`config.mk`:
```
export PLATFORM = ihp-sg13g2
export DESIGN_NAME = sha_digest_axis_tx
export DESIGN_NICKNAME = d
export VERILOG_FILES = /design/src/rtl/sha_axis_pkg.sv /design/src/rtl/sha_digest_beat_mux.sv /design/src/rtl/sha_digest_axis_tx.sv
export SDC_FILE = /design/constraint.sdc
export NUM_CORES = 1
export LEC_CHECK = 0
export BUFFER_PORTS_ARGS = -buffer_cell sg13g2_buf_2
export CAP_MARGIN = 40
export CORE_AREA = 30 30 533 536
export DETAILED_ROUTE_END_ITERATION = 8
export DIE_AREA = 0 0 563 566
export GPL_TIMING_DRIVEN = 0
export HOLD_SLACK_MARGIN = 0.15
export PLACE_DENSITY = 0.49
export SYNTH_ARGS = -nofsm -noshare
export SYNTH_HDL_FRONTEND = slang
export SYNTH_SLANG_ARGS = --single-unit
```
`constraint.sdc`:
```
create_clock -name ACLK -period 1.85 [get_ports ACLK]
set_input_delay 0.4625 -clock ACLK [delete_from_list [all_inputs] [get_ports ACLK]]
set_output_delay 0.4625 -clock ACLK [all_outputs]
set_load 0.02 [all_outputs]
```
`src/rtl/sha_axis_pkg.sv`:
```
// Shared SHA-3 AXI-Stream package: digest modes, Keccak state type and digest sizing.
// Used by the digest transmitter and by the input-side transmitter/receiver.
package sha_axis_pkg;

    localparam int LANE_W       = 64;
    localparam int DIGEST_LANES = 8;
    localparam int DIGEST_W     = LANE_W * DIGEST_LANES;
    localparam int NBYTES_W     = 7;
    localparam int BEAT_W       = 7;

    typedef logic [4:0][4:0][LANE_W-1:0] keccak_state_t;

    typedef enum logic [1:0] {
        SHA3_224 = 2'd0,
        SHA3_256 = 2'd1,
        SHA3_384 = 2'd2,
        SHA3_512 = 2'd3
    } sha_mode_t;

    typedef enum logic {
        TX_IDLE = 1'b0,
        TX_SEND = 1'b1
    } sha_tx_state_t;

    function automatic logic [NBYTES_W-1:0] digest_bytes(input sha_mode_t m);
        case (m)
            SHA3_224: digest_bytes = 7'd28;
            SHA3_256: digest_bytes = 7'd32;
            SHA3_384: digest_bytes = 7'd48;
            default:  digest_bytes = 7'd64;
        endcase
    endfunction

endpackage

```
`src/rtl/sha_digest_beat_mux.sv`:
```
// Selects one AXI-Stream beat out of the 512-bit digest register and derives TKEEP/TLAST.
// Define SHA_DIGEST_BYTESWAP_EN to place the first digest byte of each beat in the MSB byte.
module sha_digest_beat_mux
    import sha_axis_pkg::*;
#(
    parameter int DATA_WIDTH = 16
) (
    input  logic [DIGEST_W-1:0]     digest,
    input  logic [BEAT_W-1:0]       beat,
    input  logic [NBYTES_W-1:0]     nbytes,
    output logic [DATA_WIDTH-1:0]   tdata,
    output logic [DATA_WIDTH/8-1:0] tkeep,
    output logic                    tlast
);

    localparam int BPB     = DATA_WIDTH / 8;
    localparam int BPB_LOG = $clog2(BPB);
    localparam int IDX_W   = 10;

    logic [7:0]            dbyte [DIGEST_LANES*8];
    logic [IDX_W-1:0]      base;
    logic [DATA_WIDTH-1:0] lin_data;
    logic [BPB-1:0]        lin_keep;
    logic [7:0]            nb_sum;
    logic [7:0]            nbeats;

    generate
        for (genvar j = 0; j < DIGEST_LANES*8; j++) begin : g_bytes
            assign dbyte[j] = digest[8*j +: 8];
        end
    endgenerate

    assign base = IDX_W'(beat) << BPB_LOG;

    // Bytes past the end of a short digest are driven zero with their keep bit cleared.
    always_comb begin
        lin_data = '0;
        lin_keep = '0;
        for (int i = 0; i < BPB; i++) begin
            if (IDX_W'(i) + base < IDX_W'(nbytes)) begin
                lin_data[8*i +: 8] = dbyte[6'(base + IDX_W'(i))];
                lin_keep[i]        = 1'b1;
            end
        end
    end

`ifdef SHA_DIGEST_BYTESWAP_EN
    generate
        for (genvar p = 0; p < BPB; p++) begin : g_swap
            assign tdata[8*p +: 8] = lin_data[8*(BPB-1-p) +: 8];
            assign tkeep[p]        = lin_keep[BPB-1-p];
        end
    endgenerate
`else
    assign tdata = lin_data;
    assign tkeep = lin_keep;
`endif

    assign nb_sum = {1'b0, nbytes} + 8'(BPB - 1);
    assign nbeats = nb_sum >> BPB_LOG;
    assign tlast  = (({1'b0, beat} + 8'd1) == nbeats);

endmodule

```
`src/rtl/sha_digest_axis_tx.sv`:
```
// Captures the final Keccak state, truncates it to the SHA-3 digest length and streams it out
// over AXI-Stream. Optional macro SHA_DIGEST_BYTESWAP_EN reverses bytes within each beat.
module sha_digest_axis_tx
    import sha_axis_pkg::*;
#(
    parameter int DATA_WIDTH = 16,
    parameter int ID_WIDTH   = 2
) (
    input  logic                    ACLK,
    input  logic                    ARESETn,
    input  keccak_state_t           state_in,
    input  logic                    state_valid,
    output logic                    state_ready,
    input  logic [1:0]              mode,
    input  logic [ID_WIDTH-1:0]     id_in,
    input  logic                    TREADY,
    output logic                    TVALID,
    output logic [DATA_WIDTH-1:0]   TDATA,
    output logic [DATA_WIDTH/8-1:0] TKEEP,
    output logic                    TLAST,
    output logic [ID_WIDTH-1:0]     TID,
    output logic [3:0]              TUSER,
    output logic                    busy,
    output sha_tx_state_t           dbg_state
);

    localparam int KEEP_W = DATA_WIDTH / 8;

    sha_tx_state_t         state;
    logic [DIGEST_W-1:0]   digest_q;
    logic [DIGEST_W-1:0]   capture;
    logic [DIGEST_W-1:0]   mux_digest;
    logic [BEAT_W-1:0]     beat_q;
    logic [BEAT_W-1:0]     mux_beat;
    logic [NBYTES_W-1:0]   nbytes_q;
    logic [NBYTES_W-1:0]   mux_nbytes;
    logic [DATA_WIDTH-1:0] mux_tdata;
    logic [KEEP_W-1:0]     mux_tkeep;
    logic                  mux_tlast;
    logic                  unused_lanes;

    // Only lanes 0..7 (x+5y) can contribute to a digest of at most 512 bits.
    generate
        for (genvar l = 0; l < DIGEST_LANES; l++) begin : g_capture
            assign capture[l*LANE_W +: LANE_W] = state_in[l/5][l%5];
        end
    endgenerate
    assign unused_lanes = ^{state_in[4:2], state_in[1][4:3]};

    // In IDLE the mux looks at the incoming state so beat 0 is ready at capture time;
    // in SEND it looks one beat ahead of the registered outputs.
    always_comb begin
        mux_digest = digest_q;
        mux_beat   = beat_q + BEAT_W'(1);
        mux_nbytes = nbytes_q;
        if (state == TX_IDLE) begin
            mux_digest = capture;
            mux_beat   = '0;
            mux_nbytes = digest_bytes(sha_mode_t'(mode));
        end
    end

    sha_digest_beat_mux #(
        .DATA_WIDTH(DATA_WIDTH)
    ) u_beat_mux (
        .digest (mux_digest),
        .beat   (mux_beat),
        .nbytes (mux_nbytes),
        .tdata  (mux_tdata),
        .tkeep  (mux_tkeep),
        .tlast  (mux_tlast)
    );

    // Handshake: a beat transfers on a rising ACLK with TVALID && TREADY; once TVALID is high it
    // stays high and TDATA/TKEEP/TLAST/TID/TUSER hold until that transfer. state_valid is taken
    // whenever state_ready (IDLE) is high at the clock edge.
    always_ff @(posedge ACLK or negedge ARESETn) begin
        if (!ARESETn) begin
            state    <= TX_IDLE;
            digest_q <= '0;
            nbytes_q <= '0;
            beat_q   <= '0;
            TVALID   <= 1'b0;
            TDATA    <= '0;
            TKEEP    <= '0;
            TLAST    <= 1'b0;
            TID      <= '0;
            TUSER    <= '0;
        end else begin
            case (state)
                TX_IDLE: begin
                    if (state_valid) begin
                        digest_q <= capture;
                        nbytes_q <= mux_nbytes;
                        beat_q   <= '0;
                        TVALID   <= 1'b1;
                        TDATA    <= mux_tdata;
                        TKEEP    <= mux_tkeep;
                        TLAST    <= mux_tlast;
                        TID      <= id_in;
                        TUSER    <= {2'b00, mode};
                        state    <= TX_SEND;
                    end
                end
                TX_SEND: begin
                    if (TVALID && TREADY) begin
                        if (TLAST) begin
                            TVALID <= 1'b0;
                            TLAST  <= 1'b0;
                            TDATA  <= '0;
                            TKEEP  <= '0;
                            state  <= TX_IDLE;
                        end else begin
                            beat_q <= mux_beat;
                            TDATA  <= mux_tdata;
                            TKEEP  <= mux_tkeep;
                            TLAST  <= mux_tlast;
                        end
                    end
                end
                default: state <= TX_IDLE;
            endcase
        end
    end

    assign state_ready = (state == TX_IDLE);
    assign busy        = (state == TX_SEND);
    assign dbg_state   = state;

endmodule

```
==> results of run 1 <==
[registers in the layout, indices dropped and copies added, names as in the netlist]
register and cells:
TDATA 16, TID 2, TKEEP 2, TLAST 1, TUSER 2, TVALID 1, beat_q 7, busy 1
digest_q 512, nbytes_q 7
[cell usage after synthesis, drive strengths merged, types with 7 or more instances]
master	number	share of area, %
mux4	46	3.6
mux2	588	22
or2	9	0.17
a22oi	81	1.8
inv	31	0.35
nand3	44	0.82
a21o	22	0.57
a221oi	36	1.1
o21ai	121	2.3
and4	9	0.27
nor2b	34	0.63
buf	198	4.3
xor2	7	0.21
a21oi	80	1.5
and2	21	0.39
nand2	107	1.6
nand3b	11	0.29
dfrbpq	551	55
nand2b	28	0.52
nor2	42	0.63
nand4	16	0.36
xnor2	17	0.51
nor3	18	0.34
[logic make-up (layout without fill, tap and decap cells)]
family          after synthesis  after routing
flops                       551            551
compound gates              340            340
simple gates                352            352
xor+xnor                     24             24
other cells                   1              2
buf+inv                     229           1396
mux                         634            634
[metal layers]
| layer | GRT usage [%] | vias to the layer above |
|---|---|---|
| Metal3 | 18.8 | 1120 |
| Metal2 | 17.6 | 11500 |
| Metal5 | 0.124 | - |
| Metal4 | 1.10 | 95 |
| Metal1 | - | 10600 |
[how the worst max path moves through the flow]
| stage | slack [ps] | start | cells after the start | end |
|---|---|---|---|---|
| floorplan | 380 | busy | 10 | TLAST |
| global placement | -6410 | ARESETn | 1 | digest_q[35] |
| detailed placement | -2150 | beat_q[0] | 16 | TDATA[2] |
| CTS | -190 | beat_q[0] | 14 | TDATA[6] |
| global route | -290 | busy | 12 | TDATA[6] |
| finish | -280 | beat_q[1] | 11 | TDATA[6] |
[final cells by class]
type	count	area [um2]
buffer	188	4380
clock buffer	97	4400
clock inverter	1	5.44
fill	16500	182000
inverter	31	201
multi-input combinational	1350	19600
sequential	551	27000
tie	2	14.5
timing repair buffer	1079	14900
[power by group through the flow]
| stage | combinational, uW | sequential [uW] | clock (uW) |
|---|---|---|---|
| after floorplan | 9710 | 25600 | 0 |
| after global placement | 16100 | 27100 | 0 |
| after detailed placement | 17100 | 26600 | 0 |
| after CTS | 20400 | 26500 | 11600 |
| after global routing | 22700 | 26900 | 12100 |
| final | 21700 | 26600 | 11700 |
[stage by stage]
step / total power, uW / setup TNS, ps
after floorplan: 35300 / 0
after global placement: 43100 / -3344770
after detailed placement: 43700 / -628800
after CTS: 58500 / -1360
after global routing: 61800 / -11510
final: 60000 / -1480
[what timing repair did]
item                                    CTS  global route
pin swaps                                65            74
gates resized for setup                 552           320
endpoints found under the setup margin  609           464
setup buffers                            69            82
hold buffers                              0           152
endpoints found under the hold margin     0           154
[worst max-delay path, delay by kind of cell, from the launching register on]
kind	cells	cell delay, ps
flip-flops	1	190
buffers and inverters	5	500
AND/OR/NAND/NOR	3	550
AO/OA/AOI/OAI	3	770
==> metrics, run 1 <==
Main synth FF type=dfrbpq_1; Psw=about 17,000 uW; Via-to-Cell Ratio=approximately 7.1; Final Hold Viols=0; Top Ports=1,637; most frequent cells in the layout=buf_2 (600), mux2_1 (586), dfrbpq_1 (547); Power Internal=about 43,000 uW; first-pass GRT wire length=between 200 and 300 mm; most common cell after layout, fill and taps aside=buf_2; violated checks=fanout limit, setup timing; via count=approximately 23,000; final WL=between 200 and 250 mm; starting density of the core=19.3%; Seq cells post-synth=551; leakage=around 12 uW; root buffer cell=buf_16; Tcrit/Tclk final=115%; Port-buffer cells=about 540; initial antenna violation count=21; Die Height=between 500 and 600 um; CP required=~2100 ps; cell area after synthesis=48,600 um2; gr usage total=a little under a tenth; Compound-Gate Fraction of Synth Area=around 7.2%; Worst Max-Slew Pin Slew=432 ps; Logic pwr share=between 30 and 40%; largest net degree at the start of global routing=17; Clk pin slew, worst setup/hold paths=30 ps; die area=between 300,000 and 400,000 um2; min Tclk post-route=2130 ps; hold crit path type=in2reg; WL Metal4=around 15 mm; CP peak stage delay=roughly 470 ps; highest-delay cell along the critical path=o21ai_1; Hold Crit Depth=2; Core Util, Final=27.9%; CTS buffer count=86; placeable core area=~250,000 um2; Final Slew Violations=0; dpl ws=-2150 ps; Highest Clock Rate=between 400 and 500 MHz; n_diodes=0; die width=between 500 and 600 um; worst path arrival time=between 2000 and 2500 ps; antenna-violating nets left=0; fin worst setup slack=-281 ps; largest family of logic cells by synthesized area=multiplexers; GRT overflow=0; Hold Crit Start=state_in[327]; routability congestion estimate=around 0.58; Worst path most repeated cell=buf_8; CTS tree=done; Metal2 Wirelength=between 90 and 100 mm; share of layout cells above drive strength 1=about a third; r2r worst-path depth=11; Cell Rows=133; startpoint types=flop; xor and xnor area share after synthesis=0.716%; post-DP HPWL=roughly 200 mm; Seq pwr share=between 40% and 50%; max-fanout violation count=1; clk sinks=551; register area share after synthesis=a little under three fifths; htree depth=4; Crit Path Max Fanout=8; sw frac=28.8%; clock network fraction of total power=between 15 and 20%; Final Setup Violations=20; Setup Crit Path Kind=reg2reg; unrepaired setup endpoints after global routing=true; Max-Slew Margin vs Limit=~83%; multiplexer area fraction after synthesis=around 26%; CTS max path bufs=3; clk_skew=approximately 37 ps; number of warnings issued by yosys=1; crit path capture type=flop; fin area=70,500 um2; mean post-synth cell area=22.8 um2; Metal3 Routed Length=between 100 and 150 mm; Skew-Pair Late Insertion Delay=~370 ps; area grow syn2layout=44.9%; Pre-antenna DRT Iters=5; crit path cell chain=buf_8 > and2_2 > buf_4 > buf_8 > buf_8 > buf_8 > nand3_1 > nand4_1 > o21ai_1 > o21ai_1 > a22oi_1; dpl cell area=~55,000 um2; max_cap viols=0; Well-Tap Cells=0; Cells after DPL=about 3,000; status=complete, but fails checks; Post-Synthesis Cells=around 2,100; FF-to-FF setup slack=-280 ps; highest routed metal layer=Metal5; reg2reg start=beat_q[1]; pwr dens=851 nW/um2; Peak supply drop=between 15,000 and 20,000 uV; R2R Path End=TDATA[6]; worst hold endpoint=digest_q[327]; Wirelength per Cell=roughly 73 um; Fin Hold WS=between 300 and 400 ps; detailed router's first-iteration violation count=approximately 2,000; Final #Nets=about 5,000; Netlist cell types=35; vias in the first global route=around 24,000; Simple-Gate Fraction of Synth Area=6.38%; non-filler cells, final=about 3,300; Residual DRC=0
Note: power is estimated with default switching activity, not from simulation.
==> run 2, diff against run 1 <==
Settings changed: BUFFER_PORTS_ARGS -buffer_cell sg13g2_buf_2 to -buffer_cell sg13g2_buf_4, CAP_MARGIN 40 to 20.
==> metrics, run 2 (synthesized netlist as in run 1, its figures left out) <==
Largest regs=digest_q: 512 flops, TDATA: 16 flops; unrepaired setup endpoints after global routing=true; clk sinks=551 (unchanged); r2r worst-path depth=12 (+1); vias in the first global route=23,400 (-1.0%); Peak supply drop=13,400 uV (-13%); Crit Path Max Fanout=8 (unchanged); leakage=12.2 uW (+0.66%); initial antenna violation count=3 (-86%); final WL=240 mm (-0.47%); startpoint types=flop; via count=22,400 (-3.7%); htree depth=4 (unchanged); Worst Max-Slew Pin Slew=571 ps (+140 ps); Highest Clock Rate=488 MHz (+3.9%); status=complete, but fails checks; first-pass GRT wire length=296 mm (-0.20%); violated checks=fanout limit, setup timing; worst path arrival time=2270 ps (-100 ps); Most flops, register=digest_q; Max-Slew Margin vs Limit=77.2% (-5.6 points); worst setup path startpoint=beat_q[1]; clk_skew=15.4 ps (-21.6 ps); Well-Tap Cells=0 (unchanged); die area=319,000 um2 (unchanged); Final #Nets=4,717 (-3.7%); Wirelength per Cell=76.9 um (+5.2%); # hold bufs at CTS=0 (unchanged); area grow syn2layout=40.4%; R2R Path End=TDATA[2]; share of layout cells above drive strength 1=33.3% (+0.72 points); Core Util, Final=27.0% (-0.86 points); CTS max path bufs=3 (unchanged); max_cap viols=0 (unchanged); min Tclk post-route=2050 ps (-79.8 ps); Setup Crit Path Kind=reg2reg; GRT overflow=0 (unchanged); post-DP HPWL=201 mm (about the same); reg2reg start=beat_q[1]; root buffer cell=buf_16; die width=563 um (unchanged); CP Capture Point=TDATA[2]; crit path capture type=flop; Final Slew Violations=0 (unchanged); fin worst setup slack=-201 ps (+79.8 ps); Port-buffer cells=544 (unchanged); Skew-Pair Late Insertion Delay=360 ps (about the same); gr usage total=9.43% (about the same); Die Height=566 um (unchanged); Pre-antenna DRT Iters=5 (unchanged); most frequent cells in the layout=buf_4 (596), mux2_1 (585), dfrbpq_1 (547); Residual DRC=0 (unchanged); Via-to-Cell Ratio=7.19 (+1.8%); Largest register FFs=512 (unchanged); CTS tree=done; FF-to-FF setup slack=-200 ps (+80 ps); routability congestion estimate=0.581 (-0.26%); largest net degree at the start of global routing=17 (unchanged); Cell Rows=133 (unchanged); antenna-violating nets left=0 (unchanged); starting density of the core=19.3% (unchanged); placeable core area=253,000 um2 (unchanged); most common cell after layout, fill and taps aside=buf_4; CP required=2070 ps (-20 ps); Final Setup Violations=9 (-55%); Final Hold Viols=0 (unchanged); CTS buffer count=87 (+1.2%); pwr dens=884 nW/um2 (+3.9%); detailed router's first-iteration violation count=1,818 (-11%); Tcrit/Tclk final=111% (-4.3 points); TNS Setup=-979 ps (+499 ps); hold crit path type=in2reg; Top Ports=1,637 (unchanged); max-fanout violation count=2 (+1); Clk pin slew, worst setup/hold paths=30 ps (about the same)
## run 2: changes by cell type in the layout (fill, tap and decap cells not counted), sizes merged
cell / change
antennanp: +1
buf: -28
dlygate4sd3: -152
inv: +1
## run 2: power breakdown
group,switching (uW),internal [uW]
Combinational,10700,11300
Clock,4120,7660
Sequential,2390,24200
## run 2: how the worst min path moves through the flow
stage                             start  slack [ps]  cells after the start       endpoint
after floorplan             digest_q[8]         260                      2    digest_q[8]
after global placement      digest_q[8]         270                      2    digest_q[8]
after detailed placement    digest_q[2]         290                      2    digest_q[2]
after CTS                 state_in[212]         190                      2  digest_q[212]
after global routing      state_in[384]         170                      2  digest_q[384]
final                     state_in[267]         280                      3  digest_q[267]
## run 2: layout make-up
type / count / area, um2
Antenna cell: 1 / 5.44
Inverter: 31 / 176
Tie cell: 2 / 14.5
Fill cell: 16500 / 184000
Sequential cell: 551 / 27000
Clock inverter: 2 / 18.1
Timing Repair Buffer: 901 / 13900
Multi-Input combinational cell: 1350 / 19600
Buffer: 185 / 3240
Clock buffer: 98 / 4420
## run 2: critical path, stage by stage, from the launching register on
cell and delay, ps:
dfrbpq_2 200, buf_8 90, buf_8 80, buf_16 80, buf_4 130, buf_16 120
buf_8 100, buf_8 120, mux4_1 310, nand2_1 70, nand3_1 300, nand4_1 230
a22oi_1 90
## run 2: through the flow
step | area, um2 | setup slack, ps | cells | hold WS, ps | total power, uW
6_report | 68300 | -201 | 3121 | 284 | 60400
5_1_grt | 68300 | -190 | 3121 | 165 | 62100
4_1_cts | 67000 | -213 | 3071 | 186 | 58900
3_5_place_dp | 58300 | -2190 | 2920 | 287 | 43900
3_3_place_gp | 56600 | -2910 | 2676 | 273 | 43100
2_1_floorplan | 48700 | 379 | 2132 | 260 | 35300
## run 2: routing by layer
metal   share of wire (%)  track usage (%)  routed length, um  vias up
Metal2                 38             17.4              92400    11100
Metal1                  -                -                  -    10200
Metal4                6.0             1.16              14400       71
Metal5               0.73           0.0997               1750        -
Metal3                 55             18.9             131000     1026
## run 2: what timing repair did
item	4_1_cts	5_1_grt
resized for setup	572	118
setup buffers	64	59
pin swaps	61	56
setup endpoints to repair	560	445
==> run 3, diff against run 2 <==
==> constraint.sdc (replaced) <==
create_clock -name ACLK -period 1.85 [get_ports ACLK]
set_input_delay 0.2775 -clock ACLK [delete_from_list [all_inputs] [get_ports ACLK]]
set_output_delay 0.2775 -clock ACLK [all_outputs]
set_load 0.02 [all_outputs]
==> metrics, run 3 (synthesized netlist as in run 1, its figures left out) <==
Max-Slew Margin vs Limit=79.7% (+2.5 points); Most Used Layer, Global Route=Metal3; global routing Metal2 resource utilization=18.0% (+0.61 points); Final #Nets=5,203 (+10%); initial antenna violation count=29 (+26); startpoint types=flop; dpl cell area=58,300 um2 (unchanged); fin worst setup slack=-191 ps (+9.73 ps); GR Layer Usage Metal3=18.8% (-0.041 points); Tcrit/Tclk final=110% (-0.53 points); clk sinks=551 (unchanged); Die Height=566 um (unchanged); n_diodes=0 (-1); unrepaired setup endpoints after global routing=true; area grow syn2layout=57.3%; Cells after DPL=2,920 (unchanged); root buffer cell=buf_16; reg2reg start=beat_q[1]; Fin Hold WS=291 ps (+6.47 ps); Final Hold Viols=0 (unchanged); non-filler cells, final=3,606 (+16%); share of layout cells above drive strength 1=28.9% (-4.4 points); die width=563 um (unchanged); largest net degree at the start of global routing=17 (unchanged); vias in the first global route=25,900 (+11%); Worst path most repeated cell=buf_8; placeable core area=253,000 um2 (unchanged); dpl ws=-2190 ps (unchanged); R2R Path End=TDATA[1]; Skew-Pair Late Insertion Delay=360 ps (about the same); max_cap viols=0 (unchanged); Most flops, register=digest_q; crit path cell chain=buf_8 > and2_2 > buf_4 > buf_8 > xnor2_1 > buf_8 > buf_8 > o21ai_1 > a221oi_1 > nand4_1 > a22oi_1; starting density of the core=19.3% (unchanged); Cell Rows=133 (unchanged); Hold Crit Depth=2 (-1); CP peak stage delay=330 ps (+20 ps); crit path buf inv count=5 (-2); first-pass GRT wire length=306 mm (+3.6%); Via-to-Cell Ratio=6.80 (-5.5%); via count=24,500 (+9.2%); Worst Max-Slew Pin Slew=508 ps (-63.6 ps); most common cell after layout, fill and taps aside=buf_4; Top Ports=1,637 (unchanged); r2r worst-path depth=11 (-1); die area=319,000 um2 (unchanged); antenna-violating nets left=0 (unchanged); GRT overflow=0 (unchanged); Setup Crit Path Kind=reg2reg; CP required=2060 ps (about the same); Peak supply drop=28,800 uV (+120%); Core Util, Final=30.3% (+3.2 points); max-fanout violation count=1 (-1); clk_skew=16.4 ps (+0.966 ps); CP top delay family=compound AO/OA/AOI/OAI gates; Clk pin slew, worst setup/hold paths=30 ps (about the same); crit path capture type=flop; routability congestion estimate=0.581 (unchanged); pwr dens=802 nW/um2 (-9.2%); Largest regs=digest_q: 512 flops, TDATA: 16 flops; Final Slew Violations=0 (unchanged); hold crit path type=in2reg; Pre-antenna DRT Iters=5 (unchanged); fin area=76,500 um2 (+12%); post-DP HPWL=201 mm (unchanged); Highest Clock Rate=490 MHz (+0.48%); final WL=244 mm (+1.8%); FF-to-FF setup slack=-190 ps (about the same); Residual DRC=0 (unchanged); CTS max path bufs=3 (unchanged); CTS buffer count=87 (unchanged); most frequent cells in the layout=buf_4 (603), mux2_1 (585), dfrbpq_1 (547); leakage=11.8 uW (-2.8%); htree depth=4 (unchanged); CTS tree=done; Port-buffer cells=544 (unchanged); Hold Crit Start=mode[1]; violated checks=fanout limit, setup timing; Well-Tap Cells=0 (unchanged); status=complete, but fails checks; Wirelength per Cell=67.8 um (-12%); gr usage total=9.62% (+0.19 points); highest-delay cell along the critical path=nand4_1; Crit Path Max Fanout=8 (unchanged); detailed router's first-iteration violation count=1,959 (+7.8%); worst path arrival time=2250 ps (-20 ps); min Tclk post-route=2040 ps (-9.73 ps); Largest register FFs=512 (unchanged); Final Setup Violations=7 (-2); GRT Metal4 Usage=1.36% (+0.19 points); worst hold endpoint=TUSER[1]
-- run 3: worst reg2reg max path, delay by kind of cell (launching register included) --
family / cells / stage delay, ps
AOI/OAI and AO/OA: 3 / 550
and+or+nand+nor: 2 / 480
xor gates and xnor gates: 1 / 120
buffers and inverters: 5 / 540
DFF: 1 / 220
-- run 3: final cells by class --
class	instances	area (um2)
clock buffer	98	4420
inverter	31	172
clock inverter	2	18.1
buffer	186	3290
sequential	551	27000
multi-input combinational	1350	19600
tie	2	14.5
timing repair buffer	1386	22000
fill	16100	176000
-- run 3: worst max path at each step --
stage | startpoint | end | slack (ps) | cells after the start
floorplan | busy | TLAST | 380 | 10
global placement | ARESETn | digest_q[18] | -2730 | 1
detailed placement | beat_q[0] | TDATA[2] | -2190 | 16
CTS | beat_q[0] | TDATA[3] | -210 | 15
global route | beat_q[0] | TDATA[3] | -230 | 14
finish | beat_q[1] | TDATA[1] | -190 | 11
-- run 3: repair_timing --
| action | CTS | global route |
|---|---|---|
| hold endpoints to repair | 526 | 0 |
| setup buffers | 62 | 34 |
| resized for setup | 519 | 173 |
| hold buffers | 515 | 0 |
| setup endpoints to repair | 552 | 394 |
| pin swaps | 65 | 72 |
-- run 3: per-layer routing --
metal / vias to the layer above / routed length [um]
Metal1: 11200 / -
Metal2: 12100 / 96200
Metal3: 1121 / 132000
Metal4: 146 / 14900
Metal5: - / 1810
-- run 3: metrics by stage --
stage / TNS (ps) / total power (uW)
after floorplan: 0 / 35300
after global placement: -1345850 / 43100
after detailed placement: -587350 / 43900
after CTS: -1390 / 59800
after global routing: -1230 / 63000
final: -823 / 61400
-- run 3: power breakdown --
group          switching [uW]  total (uW)  internal [uW]
clock                    4090       11800           7660
combinational           11100       23000          12000
sequential               2420       26600          24200
total                   17600       61400          43800
